File: src/rtl/mux_pipe_rr.sv
// mux_pipe_rr: N input channels, each with its own DEPTH-entry FIFO, merged onto one ENA/RDY pipe.
// A round-robin arbiter drains the non-empty FIFOs one word per cycle; no input-to-output bypass.
module mux_pipe_rr #(
  parameter int WIDTH = 128,
  parameter int N     = 2,
  parameter int DEPTH = 2,
  parameter int CW    = (N > 1) ? $clog2(N) : 1
) (
  input  logic                              CLK,
  input  logic                              nRST,
  input  logic [N-1:0]                      in_enq__ENA,
  input  logic [N*WIDTH-1:0]                in_enq_v,
  output logic [N-1:0]                      in_enq__RDY,
  output logic                              out_enq__ENA,
  output logic [WIDTH-1:0]                  out_enq_v,
  output logic [CW-1:0]                     out_enq_chan,
  input  logic                              out_enq__RDY,
  output logic [N*($clog2(DEPTH)+1)-1:0]    occupancy
);

  localparam int AW   = $clog2(DEPTH);
  localparam int CNTW = AW + 1;
  localparam logic [CNTW-1:0] FULL = CNTW'(DEPTH);
  localparam logic [CW:0]     NCH  = (CW+1)'(N);

  logic [N-1:0]       w_req;
  logic [N-1:0]       w_enq;
  logic [N-1:0]       w_deq;
  logic [WIDTH-1:0]   w_head [N];
  logic [CW-1:0]      r_ptr;
  logic [CW-1:0]      w_grant;
  logic [CW:0]        w_idx;
  logic [CW:0]        w_next;
  logic               w_found;
  logic               w_any;
  logic               w_xfer;

  // Per-channel circular buffer; RDY comes from the registered count only,
  // so there is no combinational path from the downstream ready.
  for (genvar i = 0; i < N; i++) begin : g_ch
    logic [WIDTH-1:0] r_mem [DEPTH];
    logic [AW-1:0]    r_wrPtr;
    logic [AW-1:0]    r_rdPtr;
    logic [CNTW-1:0]  r_count;

    assign w_req[i]       = (r_count != '0);
    assign in_enq__RDY[i] = (r_count != FULL);
    assign w_enq[i]       = in_enq__ENA[i] & in_enq__RDY[i];
    assign w_deq[i]       = w_xfer & (w_grant == CW'(i));
    assign w_head[i]      = r_mem[r_rdPtr];
    assign occupancy[i*CNTW +: CNTW] = r_count;

    always_ff @(posedge CLK) begin
      if (w_enq[i]) begin
        r_mem[r_wrPtr] <= in_enq_v[i*WIDTH +: WIDTH];
      end
    end

    always_ff @(posedge CLK) begin
      if (!nRST) begin
        r_wrPtr <= '0;
        r_rdPtr <= '0;
        r_count <= '0;
      end else begin
        if (w_enq[i]) begin
          r_wrPtr <= r_wrPtr + AW'(1);
        end
        if (w_deq[i]) begin
          r_rdPtr <= r_rdPtr + AW'(1);
        end
        case ({w_enq[i], w_deq[i]})
          2'b10:   r_count <= r_count + CNTW'(1);
          2'b01:   r_count <= r_count - CNTW'(1);
          default: r_count <= r_count;
        endcase
      end
    end
  end

  // Scan channels starting at the round-robin pointer, wrapping past N-1.
  always_comb begin
    w_found = 1'b0;
    w_idx   = '0;
    w_grant = '0;
    for (int k = 0; k < N; k++) begin
      w_idx = {1'b0, r_ptr} + (CW+1)'(k);
      if (w_idx >= NCH) begin
        w_idx = w_idx - NCH;
      end
      if (!w_found && w_req[w_idx[CW-1:0]]) begin
        w_found = 1'b1;
        w_grant = w_idx[CW-1:0];
      end
    end
  end

  always_comb begin
    w_next = {1'b0, w_grant} + (CW+1)'(1);
    if (w_next >= NCH) begin
      w_next = '0;
    end
  end

  assign w_any        = |w_req;
  assign w_xfer       = nRST & w_any & out_enq__RDY;
  assign out_enq__ENA = w_xfer;
  assign out_enq_v    = w_any ? w_head[w_grant] : '0;
  assign out_enq_chan = w_grant;

  always_ff @(posedge CLK) begin
    if (!nRST) begin
      r_ptr <= '0;
    end else if (w_xfer) begin
      r_ptr <= w_next[CW-1:0];
    end
  end

endmodule

File: config.mk
export PLATFORM = ihp-sg13g2
export DESIGN_NAME = mux_pipe_rr
export DESIGN_NICKNAME = d
export VERILOG_FILES = /design/src/rtl/mux_pipe_rr.sv
export SDC_FILE = /design/constraint.sdc
export NUM_CORES = 1
export LEC_CHECK = 0
export ABC_AREA = 1
export BUFFER_PORTS_ARGS = -buffer_cell sg13g2_buf_2
export CORE_MARGIN = 20
export CORE_UTILIZATION = 40
export DETAILED_ROUTE_END_ITERATION = 10
export GPL_ROUTABILITY_DRIVEN = 0
export MAX_ROUTING_LAYER = Metal4
export PLACE_DENSITY = 0.64
export SLEW_MARGIN = 15
export SYNTH_ARGS = -nofsm -noshare
export SYNTH_HDL_FRONTEND = slang
export SYNTH_SLANG_ARGS = --single-unit
File: constraint.sdc
create_clock -name CLK -period 1.6 [get_ports CLK]
set_input_delay 0.16 -clock CLK [delete_from_list [all_inputs] [get_ports CLK]]
set_output_delay 0.16 -clock CLK [all_outputs]
set_load 0.05 [all_outputs]
; After elaboration in Yosys (flattened, before gate mapping)
; Memory sizes are Yosys's and may differ from the RTL's. A register that Yosys moved wholly into a read port is not among the register bits.
; Index checks and enable logic that the tools add are counted.
[totals]
regBits = 9
output_inout_bits = 136
inputBits = 261
mem_bits_rw = 512
memories = 2
[op_classes]
bitwise_logic = 8
n_eq_ne = 6
add_sub_neg = 12
muxes = 24
order_cmp = 6
n_reduce_logical = 7
[mem_list]
columns = name, words, word_bits, read_ports, rd_clocked_by_memory_dff, write_ports, line_no
row1 = g_ch[0].r_mem, 2, 128, 1, 1, 1, 41  ; logic [WIDTH-1:0] r_mem [DEPTH];
row2 = g_ch[1].r_mem, 2, 128, 1, 1, 1, 41
[op_table]
columns = cell, count
row1 = 128-bit 2-to-1 mux, 4
row2 = 1-bit 2-to-1 mux, 18
row3 = 2-bit case mux with 2 select lines, 2
row4 = 2-bit nonzero test, 4
row5 = 1-bit AND, 6
row6 = 2-bit greater-or-equal comparator (second input constant), 3
row7 = 1-bit adder (second input constant), 4
row8 = 1-bit by 1-bit adder with 2-bit output (second input constant), 2
row9 = 2-bit by 1-bit adder with 2-bit output (second input constant), 2
row10 = 2-bit by 1-bit == test with 1-bit output (second input constant), 2
row11 = 2-bit == test (second input constant), 2
row12 = 1-bit by 2-bit less-than comparator with 1-bit output (second input constant), 2
row13 = 2-bit inequality test (second input constant), 2
row14 = 2-bit by 1-bit subtractor with 2-bit output (second input constant), 2
row15 = 1-bit by 2-bit greater-or-equal comparator with 1-bit output (second input constant), 1
row16 = 1-bit inverter with 2-bit output, 1
row17 = 2-bit OR reduction, 1
row18 = 1-bit subtractor (second input constant), 2
row19 = 1-bit logical AND, 1
row20 = 1-bit zero test, 1
row21 = 1-bit inverter, 1

; Longest topological paths before layout
; Gate-level depths: netlist (run 1).
[logic_depth]
ltp_word = 13
mapped_depth = 11
ltp_nobuf = 8

; Worst setup path after synthesis (run 1)
; Ideal clock, no wire load.
[synth_timing]
kind = register to output
start = register g_ch[0].r_count[0]
end = output port out_enq_v[118]
n_path_buf = 4
path_stages_with_launch = 9
t_arrival_ns = 1.321
path_slack_ns = 0.119
path_cell_list = dfrbpq_1 -> buf_8 -> nor2_2 -> nor2_1 -> nor2_2 -> buf_8 -> buf_8 -> buf_2 -> a21oi_1
[synth_between]
elab_chain_cells = 12
[synth_rtl]
columns = element, line_no
row1 = start: declaration, 44  ; logic [CNTW-1:0] r_count;
row2 = start signal: assignment, 72  ; 2'b10: r_count <= r_count + CNTW'(1);
row3 = start signal: assignment, 73  ; 2'b01: r_count <= r_count - CNTW'(1);
row4 = start signal: assignment, 74  ; default: r_count <= r_count;
row5 = 2-bit nonzero test *, 46  ; assign w_req[i] = (r_count != '0);
row6 = 1-bit 2-to-1 mux (implied by the code) (2 in series), 90  ; if (!w_found && w_req[w_idx[CW-1:0]]) begin
row7 = 1-bit 2-to-1 mux, 90
row8 = 1-bit zero test, 90
row9 = 1-bit logical AND, 90
row10 = 1-bit 2-to-1 mux *, 90
row11 = via out_enq_chan, 16  ; output logic [CW-1:0] out_enq_chan,
row12 = 1-bit inverter with 2-bit output (implied by the code) *, 107  ; assign out_enq_v = w_any ? w_head[w_grant] : '0;
row13 = 128-bit 2-to-1 mux (implied by the code) * (3 in series), 107
row14 = 128-bit 2-to-1 mux *, 107
row15 = end: declaration, 15  ; output logic [WIDTH-1:0] out_enq_v,
; Mark *: on every way through the listed nets, which the timed path passes. The rest lies on a longest branch. The select of a mux whose other input is x is not followed.

; Final worst setup path (run 1)
[layout_timing]
start = register g_ch[0].r_count[1]
end = output port out_enq_v[18]
[layout_between]
elab_chain_cells = 12
[layout_rtl]
columns = element, line_no
row1 = 2-bit nonzero test *, 46
row2 = 1-bit 2-to-1 mux (implied by the code) (2 in series), 90
row3 = 1-bit 2-to-1 mux, 90
row4 = 1-bit zero test, 90
row5 = 1-bit logical AND, 90
row6 = 1-bit 2-to-1 mux, 90
row7 = 1-bit inverter with 2-bit output (implied by the code), 107
row8 = 128-bit 2-to-1 mux (implied by the code) (3 in series), 107
row9 = 128-bit 2-to-1 mux *, 107
; Every way passes the cells marked *; elsewhere a longest branch is shown, timed or not. The select of a mux whose other input is x is not followed.

==> flow_summary_export.csv, run 1 <==
group,metric,value,unit
min_path,whs_path_depth,3,
routing,wl_metal3,47800,um
timing,tightest_slew,0.266,ns
clocking,insertion_delay,0.35,ns
global_route,grt_pass1_wl,164000,um
clocking,cts-root-buf,"buf_16",
clocking,cts_tree,"done",
synth,synth_top_cell_area_share,54.9,%
worst_setup_path,arrival,1.47,ns
timing,fmax,615,MHz
routing,metal4_length,2930,um
worst_setup_path,end_kind,"output port",
worst_setup_path,cp_slowest_cell,"dfrbpq_2",
min_path,hold_class,"in -> reg",
routing,wl_metal2,60100,um
placement,pre_cts_slack,-0.0768,ns
synth,syn_area,0.0467,mm2
final_layout,mostFrequentLayoutCells,"tiehi, dfrbpq_1, a21oi_1, o21ai_1, buf_2",
status,status,"complete, but fails checks",
timing,drv_slew,0,
routing,first_iter_violations,1110,
worst_setup_path,rrSetupSlack,0.14,ns
final_layout,antenna_cells,0,
global_route,grt_max_degree,17,
routing,routed_via_density,5.31,
global_route,antenna_found_initial,0,
routing,wl_per_cell,25.7,um
routing,routed_wl,111000,um
timing,hold_violations,0,
synth,syn_inst,2859,
worst_setup_path,reg2regPathDepth,11,
global_route,grt_use_total,13.2,%
min_path,min_from,"in_enq_v[126]",
floorplanning,die_w,382,um
synth,synth.avg_cell_area,16.3,um2
final_layout,fill_cells,5872,
timing,relSlewSlack,89.4,%
floorplanning,boundaryPins,397,
final_layout,area_delta_synth_final,42.9,%
routing,drc_errors,0,
floorplanning,dieArea,0.146,mm2
timing,min_period,1.63,ns
run,maxCapViolations,0,
final_layout,final_common_cell,"tiehi",
clocking,clkSinkCount,523,
synth,netlist_top_cells_area,"dfrbpq_1, a21oi_1, o21ai_1",
timing,drv_fanout,1,
clocking,clkTransAtPathRegs,0.03,ns
synth,ys_warn_count,1,
status,violations,"max-fanout violations, negative setup slack",
clocking,cts.path.max_buffers,3,
worst_setup_path,r2r-start,"g_ch[1].r_count[0]",
floorplanning,coreArea,0.115,mm2
worst_setup_path,crit_required,1.44,ns
synth,ys_seq_area_share,54.9,%
timing,setup_viol,13,
routing,postRouteAntennaNets,0,
worst_setup_path,crit_buf_inv,5,
power_and_ir_drop,ir_drop,0.0162,V
routing,vias,22900,
synth,synth_area_leader_cell,"dfrbpq_1",
worst_setup_path,crit_chain,"nor2_2 -> nor2_2 -> nor2_2 -> buf_8 -> buf_16 -> buf_16 -> buf_8 -> o21ai_1 -> a21oi_2 -> buf_8",
placement,post-dp-hpwl,80800,um
final_layout,fin_nets,4567,
power_and_ir_drop,power.total,60.4,mW
power_and_ir_drop,power_density,905,mW/mm2
clocking,ctsHtreeMaxLevel,4,
floorplanning,taps,0,
worst_setup_path,cpLargestDelayFamily,"buffers and inverters",
timing,setup_ws,-0.0258,ns
timing,clock_skew,0.0181,ns
worst_setup_path,cp.depth,10,
worst_setup_path,cp-start-kind,"flip-flop",
timing,period_share,102,%
synth,post_synth_num_cell_types,23,
clocking,cts_inserted_buffers,83,
global_route,grt_pass1_vias,23700,
min_path,hold_end,"g_ch[0].r_mem[1][126]",
floorplanning,num_rows,89,
worst_setup_path,cp_max_fo,8,
power_and_ir_drop,p_leak,3610,nW
floorplanning,chipHeight,382,um
global_route,overflow,0,
floorplanning,start_util,40.7,%
timing,rsz0062_at_grt,"yes",
routing,dr.pass1.iters,5,
worst_setup_path,cpPeakStageDelay,0.19,ns
final_layout,layout-drive-gt1-share,19.0,%
synth,ys_ff_latch,523,
worst_setup_path,crit_type,"reg -> out",
worst_setup_path,worstReg2RegEnd,"g_ch[1].r_mem[1][2]",
placement,port_buffers,396,
==> how the worst max path moves through the flow <==
stage / from / to
2_1_floorplan: g_ch[0].r_count[0] / out_enq_v[118]
3_3_place_gp: g_ch[0].r_count[0] / out_enq_v[5]
3_5_place_dp: g_ch[0].r_count[0] / out_enq_v[16]
4_1_cts: g_ch[0].r_count[1] / out_enq_v[121]
5_1_grt: g_ch[0].r_count[1] / out_enq_v[18]
6_report: g_ch[0].r_count[1] / out_enq_v[18]
==> registers in the layout (all words and copies together) (netlist names), named ones only <==
signal	cells
g_ch.r_rdPtr	2
r_ptr	1
g_ch.r_wrPtr	2
g_ch.r_count	4
g_ch.r_mem	512
==> worst register-to-register path: stages (launching register included) <==
cell and delay, ns:
dfrbpq_2 0.19, buf_1 0.10, inv_2 0.10, a21oi_2 0.11, inv_1 0.07, nor2_2 0.11
buf_8 0.11, buf_8 0.09, buf_8 0.09, buf_1 0.17, nor2_1 0.09, a21oi_1 0.09
==> per-stage QoR <==
step | TNS [ns] | instances | area, um2 | utilization, % | hold slack, ns
6_report | -0.122 | 4319 | 66700 | 58.1 | 0.0455
5_1_grt | -21.71 | 4319 | 66700 | 58.1 | 0.00673
4_1_cts | -1.75 | 4306 | 65800 | 57.3 | 0.000597
3_5_place_dp | -1.02 | 3943 | 54400 | 47.3 | 0.278
3_3_place_gp | 0 | 3940 | 54300 | 47.3 | 0.275
2_1_floorplan | 0 | 3381 | 50500 | - | 0.265
==> area by class of cell <==
type	instances	area, um2	share of cell area (%)
inverters	266	1460	2.18
flip-flops and latches	523	25600	38.4
clock buffers	98	4450	6.66
repair buffers	1062	14500	21.7
multi-input cells	1847	16900	25.4
tie cells	523	3800	5.69
==> what timing repair did <==
action                                 in CTS  in global routing
hold buffers                              249                  3
endpoints found under the hold margin     487                  5
setup endpoints to repair                 129                132
pin swaps                                  13                 15
gates resized for setup                   447                 95
setup buffers                              17                 10
==> cells by family after synthesis <==
kind of cell              Yosys count  synth area share (%)
other                               1                0.0155
xor gates and xnor gates            1                0.0311
AOI/OAI and AO/OA                1036                  21.2
and+or+nand+nor                   810                  13.7
DFF                               523                  54.9
buffers and inverters             488                  10.2
==> layer usage <==
metal	up-vias	part of all wire, %	GRT usage (%)
Metal1	12100	-	-
Metal2	10300	54	23.5
Metal3	438	43	15.3
Metal4	0	2.6	0.163
Metal5	-	0	-
==> Yosys cell counts <==
cell	count
buf_16	1
a21oi_2	2
nand3_1	7
a21oi_1	517
nand2_2	5
buf_4	24
dfrbpq_1	523
nor2_1	264
inv_4	1
buf_2	82
inv_2	2
a21o_1	128
nor3_1	3
inv_1	263
nand2_1	268
o21ai_1	389
buf_8	82
nand2b_1	2
buf_1	33
tiehi	1
xor2_1	1
nor2b_1	257
nor2_2	4
==> power by group <==
part	total, mW	internal [mW]	switching (mW)
clock network	13.1	8.88	4.19
logic	21.9	10.1	11.9
registers	25.4	23.9	1.49
total	60.4	42.8	17.5
(Power assumes the default switching activity.)
==> inputs of run 2 (changes only) <==
--- a/config.mk
+++ b/config.mk
@@ -8,11 +8,11 @@
 export ABC_AREA = 1
 export BUFFER_PORTS_ARGS = -buffer_cell sg13g2_buf_2
 export CORE_MARGIN = 20
-export CORE_UTILIZATION = 40
+export CORE_UTILIZATION = 50
 export DETAILED_ROUTE_END_ITERATION = 10
 export GPL_ROUTABILITY_DRIVEN = 0
 export MAX_ROUTING_LAYER = Metal4
-export PLACE_DENSITY = 0.64
+export PLACE_DENSITY = 0.73
 export SLEW_MARGIN = 15
 export SYNTH_ARGS = -nofsm -noshare
 export SYNTH_HDL_FRONTEND = slang
==> run 2 against run 1 <==
Against the previous run:
- the flow still finishes with violations (max-fanout violations, negative setup slack)
- final area rose by 1.4%
- critical path depth stayed put
- worst hold slack worse by 0.0044 ns
- routed wire length up 10%
- non-clock buffer count up 6
- first-iteration DRC count increased by 55%
- power grew 3.1%
- sequential share of layout area decreased by 0.53 points
- clock skew is 0.0082 ns lower
- global-route usage is 3.7 points higher
- die area shrank 18%
- highest routed layer unchanged
==> flow_summary_export.csv, run 2 (synthesized netlist as in run 1, its figures left out) <==
group,metric,value,unit
status,status,"complete, but fails checks",
status,violations,"max-fanout violations, negative setup slack",
final_layout,antenna_cells,0,
timing,fmax,616,MHz
timing,hold_violations,0,
timing,tightest_slew,0.234,ns
clocking,clkSinkCount,523,
power_and_ir_drop,p_leak,2270,nW
placement,port_buffers,396,
floorplanning,num_rows,80,
routing,dr.pass1.iters,4,
worst_setup_path,r2r-start,"g_ch[0].r_count[0]",
placement,post-dp-hpwl,77800,um
final_layout,regMostFlops,"g_ch.r_mem",
final_layout,fin_cells,4325,
placement,pre_cts_slack,0.135,ns
global_route,grt_use_total,16.8,%
routing,vias,24500,
power_and_ir_drop,power_density,920,mW/mm2
placement,place_inst,3932,
timing,setup_tns,-0.0513,ns
clocking,cts_tree,"done",
floorplanning,chipHeight,346,um
timing,clock_skew,0.00989,ns
final_layout,layout-drive-gt1-share,19.6,%
floorplanning,taps,0,
worst_setup_path,crit_required,1.44,ns
worst_setup_path,cp_max_fo,7,
timing,rsz0062_at_grt,"yes",
routing,wl_per_cell,28.2,um
timing,relSlewSlack,90.7,%
floorplanning,die_w,346,um
final_layout,mostFrequentLayoutCells,"tiehi, dfrbpq_1, a21oi_1, o21ai_1, buf_2",
clocking,cts_inserted_buffers,83,
floorplanning,boundaryPins,397,
clocking,clkTransAtPathRegs,0.02,ns
timing,drv_fanout,1,
power_and_ir_drop,ir_drop,0.0181,V
routing,first_iter_violations,1717,
final_layout,final_common_cell,"tiehi",
global_route,grt_max_degree,17,
floorplanning,dieArea,0.119,mm2
worst_setup_path,end_kind,"output port",
min_path,hold_class,"in -> reg",
clocking,cts-root-buf,"buf_16",
final_layout,final_core_util,73.3,%
timing,drv_slew,0,
final_layout,largest_reg_flops,512,
global_route,grt_pass1_wl,170000,um
worst_setup_path,crit_type,"reg -> out",
final_layout,top_regs,"g_ch.r_mem: 512 flops, g_ch.r_count: 4 flops",
final_layout,fin_area,0.0676,mm2
final_layout,fin_nets,4573,
routing,routed_wl,122000,um
placement,placed_area,0.0540,mm2
timing,min_period,1.62,ns
timing,period_share,101,%
timing,setup_viol,3,
global_route,grt_pass1_vias,23800,
floorplanning,coreArea,0.0923,mm2
clocking,ctsHtreeMaxLevel,4,
min_path,min_from,"in_enq_v[140]",
worst_setup_path,arrival,1.46,ns
run,maxCapViolations,0,
timing,setup_ws,-0.0235,ns
final_layout,area_delta_synth_final,44.9,%
clocking,insertion_delay,0.34,ns
routing,postRouteAntennaNets,0,
global_route,antenna_found_initial,0,
worst_setup_path,crit_start,"g_ch[0].r_count[0]",
routing,routed_via_density,5.67,
clocking,cts.path.max_buffers,3,
global_route,overflow,0,
worst_setup_path,cp-start-kind,"flip-flop",
floorplanning,start_util,50.6,%
routing,drc_errors,0,
run 2: worst paths after layout:
path                            depth (start not counted)  slack, ns               endpoint
worst max-delay path                                   10      -0.02          out_enq_v[36]
worst min-delay path                                    3       0.04   g_ch[1].r_mem[1][12]
worst max register to register                         11       0.11  g_ch[0].r_mem[1][123]
worst min register to register                          2       0.28   g_ch[0].r_mem[0][65]
run 2: critical path, stage by stage, from the launching register on:
cell and delay (ns):
dfrbpq_2 0.18, nor2_2 0.08, nor2_2 0.04, nor2_2 0.11, buf_8 0.15, buf_16 0.10
buf_16 0.07, buf_1 0.08, o21ai_1 0.09, a21oi_2 0.10, buf_8 0.11
run 2: timing repair:
| item | CTS | global route |
|---|---|---|
| gates cloned | 0 | 0 |
| endpoints found under the hold margin | 431 | 3 |
| endpoints found under the setup margin | 129 | 134 |
| hold buffers | 232 | 3 |
| gates resized for setup | 417 | 264 |
| setup buffers | 15 | 46 |
| pin swaps | 14 | 43 |
run 2: final cells by class:
cell class	instances	area [um2]
clock buffer	98	4450
fill	3608	24700
inverter	266	1460
multi-input combinational	1847	17000
sequential	523	25600
tie	523	3800
timing repair buffer	1068	15300
run 2: through the flow:
step | power (mW) | hold WS, ns
5_1_grt | 64.4 | 0.00459
2_1_floorplan | 36.8 | 0.265
3_3_place_gp | 41.0 | 0.275
4_1_cts | 58.6 | 0.000759
6_report | 62.2 | 0.0411
3_5_place_dp | 41.3 | 0.279
run 2: report_power, final:
group	internal (mW)	total (mW)	switching, mW
Clock	8.88	13.1	4.21
Combinational	10.9	23.6	12.7
Sequential	23.9	25.5	1.63
Total	43.7	62.2	18.5
run 2: per-layer routing:
layer,vias to the layer above,GRT usage (%),routed length [um],share of wire [%]
Metal1,12200,-,-,-
Metal2,11300,31.3,64900,53
Metal4,0,0.902,8660,7.1
Metal3,1054,18.0,48600,40
Metal5,-,-,0,0
==> inputs of run 3 (changes only) <==
--- a/config.mk
+++ b/config.mk
@@ -9,6 +9,7 @@
 export BUFFER_PORTS_ARGS = -buffer_cell sg13g2_buf_2
 export CORE_MARGIN = 20
 export CORE_UTILIZATION = 50
+export CTS_BUF_LIST = sg13g2_buf_4
 export DETAILED_ROUTE_END_ITERATION = 10
 export GPL_ROUTABILITY_DRIVEN = 0
 export MAX_ROUTING_LAYER = Metal4
==> run 3 against run 2 <==
Against the previous run:
- the flow still finishes with violations (max-fanout violations, negative setup slack)
- largest power group unchanged
- sequential cell count unchanged
- combinational power up 2%
- setup slack lost 0.24 ns
- clock skew rose by 0.015 ns
- via count rose by 1.0%
- sequential power about the same
- first-iteration DRC count up 8.4%
- worst hold slack improved by 0.15 ns
==> flow_summary_export.csv, run 3 (synthesized netlist as in run 1, its figures left out) <==
group,metric,value,unit
status,status,"complete, but fails checks",
status,violations,"max-fanout violations, negative setup slack",
final_layout,final_core_util,71.3,%
timing,fmax,536,MHz
floorplanning,coreArea,0.0923,mm2
global_route,overflow,0,
routing,vias,24800,
timing,tightest_slew,0.238,ns
timing,setup_tns,-22.70,ns
timing,period_share,117,%
clocking,ctsHtreeMaxLevel,4,
worst_setup_path,cp_slowest_cell,"dfrbpq_2",
final_layout,fin_nets,4645,
power_and_ir_drop,power.total,55.3,mW
routing,wl_metal2,64700,um
clocking,insertion_delay,0.53,ns
final_layout,largest_reg_flops,512,
final_layout,top_regs,"g_ch.r_mem: 512 flops, g_ch.r_count: 4 flops",
worst_setup_path,rrSetupSlack,0.14,ns
clocking,cts_inserted_buffers,110,
routing,postRouteAntennaNets,0,
worst_setup_path,crit_chain,"buf_8 -> buf_16 -> buf_8 -> buf_8 -> nor2b_1 -> a21o_1 -> o21ai_1 -> a21oi_2 -> buf_8",
global_route,antenna_found_initial,1,
worst_setup_path,cpPeakStageDelay,0.24,ns
worst_setup_path,crit_required,1.44,ns
timing,setup_ws,-0.266,ns
worst_setup_path,crit_buf_inv,5,
final_layout,ff_latch_area,0.0256,mm2
timing,holdWs,0.191,ns
power_and_ir_drop,p_clk_share,10.8,%
clocking,cts.path.max_buffers,3,
power_and_ir_drop,switching_share,31.9,%
global_route,grt_use_total,17.3,%
timing,clock_skew,0.0252,ns
global_route,grt_max_degree,17,
power_and_ir_drop,p_leak,2280,nW
power_and_ir_drop,power_frac_seq,45.9,%
worst_setup_path,arrival,1.71,ns
routing,dr.pass1.iters,6,
floorplanning,chipHeight,346,um
final_layout,multiInputGateArea,0.0170,mm2
clocking,cts-root-buf,"buf_4",
placement,port_buffers,396,
final_layout,regMostFlops,"g_ch.r_mem",
worst_setup_path,cp-start-kind,"flip-flop",
worst_setup_path,end_kind,"output port",
floorplanning,boundaryPins,397,
worst_setup_path,cp_max_fo,8,
floorplanning,dieArea,0.119,mm2
timing,drv_slew,0,
final_layout,mostFrequentLayoutCells,"tiehi, dfrbpq_1, a21oi_1, o21ai_1, buf_2",
min_path,hold_class,"in -> reg",
timing,drv_fanout,1,
clocking,clkTransAtPathRegs,0.05,ns
timing,min_period,1.87,ns
power_and_ir_drop,power_switching,17.6,mW
timing,hold_violations,0,
power_and_ir_drop,power_frac_comb,43.3,%
routing,first_iter_violations,1861,
worst_setup_path,crit_type,"reg -> out",
global_route,grt_pass1_wl,174000,um
final_layout,fill_cells,3856,
final_layout,final_common_cell,"tiehi",
routing,metal4_length,8300,um
routing,drc_errors,0,
clocking,clkSinkCount,523,
placement,post-dp-hpwl,77800,um
floorplanning,taps,0,
power_and_ir_drop,p_int,37.7,mW
global_route,grt_pass1_vias,24400,
final_layout,area_delta_synth_final,41.0,%
floorplanning,die_w,346,um
worst_setup_path,crit_path_frequent_cell,"buf_8",
floorplanning,start_util,50.6,%
timing,setup_viol,129,
run,maxCapViolations,0,
clocking,cts_tree,"done",
timing,relSlewSlack,90.5,%
routing,wl_metal3,48600,um
floorplanning,num_rows,80,
routing,routed_via_density,5.59,
power_and_ir_drop,ir_drop,0.0305,V
timing,rsz0062_at_grt,"yes",
final_layout,layout-drive-gt1-share,19.4,%
worst_setup_path,cpLargestDelayFamily,"buffers and inverters",
routing,routed_wl,122000,um
routing,wl_per_cell,27.5,um
power_and_ir_drop,power_density,841,mW/mm2
==> run 3: changes by cell type in the layout (fill, tap and decap cells not counted), sizes merged <==
cell	change
buf	+35
antennanp	+1
dlygate4sd3	+25
inv	+43
==> run 3: power groups by stage <==
stage / Clock, mW / Combinational (mW) / Sequential, mW
finish: 5.96 / 24.0 / 25.4
global route: 6.49 / 25.4 / 25.7
CTS: 5.90 / 21.9 / 25.3
detailed placement: 0 / 15.9 / 25.5
global placement: 0 / 15.6 / 25.4
floorplan: 0 / 11.7 / 25.0
==> run 3: worst register-to-register path, delay by kind of cell (launching register included) <==
kind,cells,stage delay [ns]
DFF,1,0.20
buffers and inverters,6,0.75
AOI/OAI and AO/OA,1,0.07
and+or+nand+nor,4,0.31
==> run 3: final timing paths <==
path                              from                   end  depth (start not counted)
setup / recovery             flip-flop         out_enq_v[34]                          9
setup reg to reg    g_ch[0].r_count[0]  g_ch[0].r_mem[1][51]                         11
hold reg to reg   g_ch[0].r_mem[0][65]  g_ch[0].r_mem[0][65]                          2
hold / removal            in_enq_v[49]  g_ch[0].r_mem[1][49]                          4
==> run 3: area by class of cell <==
cell class	count	area share (%)
tie	523	5.77
multi-input combinational	1847	25.8
timing repair buffer	1113	24.4
inverter	266	2.21
antenna	1	0.00827
clock inverter	43	0.386
clock buffer	113	2.49
sequential	523	38.9
==> run 3: metrics by stage <==
step / worst slack (ns) / cells / cell area [um2]
floorplan: 0.119 / 3381 / 50500
global placement: 0.175 / 3931 / 54000
finish: -0.266 / 4429 / 65800
detailed placement: 0.135 / 3932 / 54000
global route: -0.457 / 4429 / 65800
CTS: -0.266 / 4388 / 64600
==> run 3: timing repair <==
item                       in CTS  in global routing
cloned                          0                  0
resized for setup             585                 82
setup buffers                  40                 46
hold buffers                  260                  0
hold endpoints to repair      523                  0
pin swaps                      29                 47
setup endpoints to repair     129                138
==> run 3: layer usage <==
layer / vias to the layer above / GRT usage (%) / share of wire, %
Metal1: 12300 / - / -
Metal2: 11400 / 32.2 / 53
Metal3: 1045 / 18.2 / 40
Metal4: 0 / 1.17 / 6.8
Metal5: - / - / 0
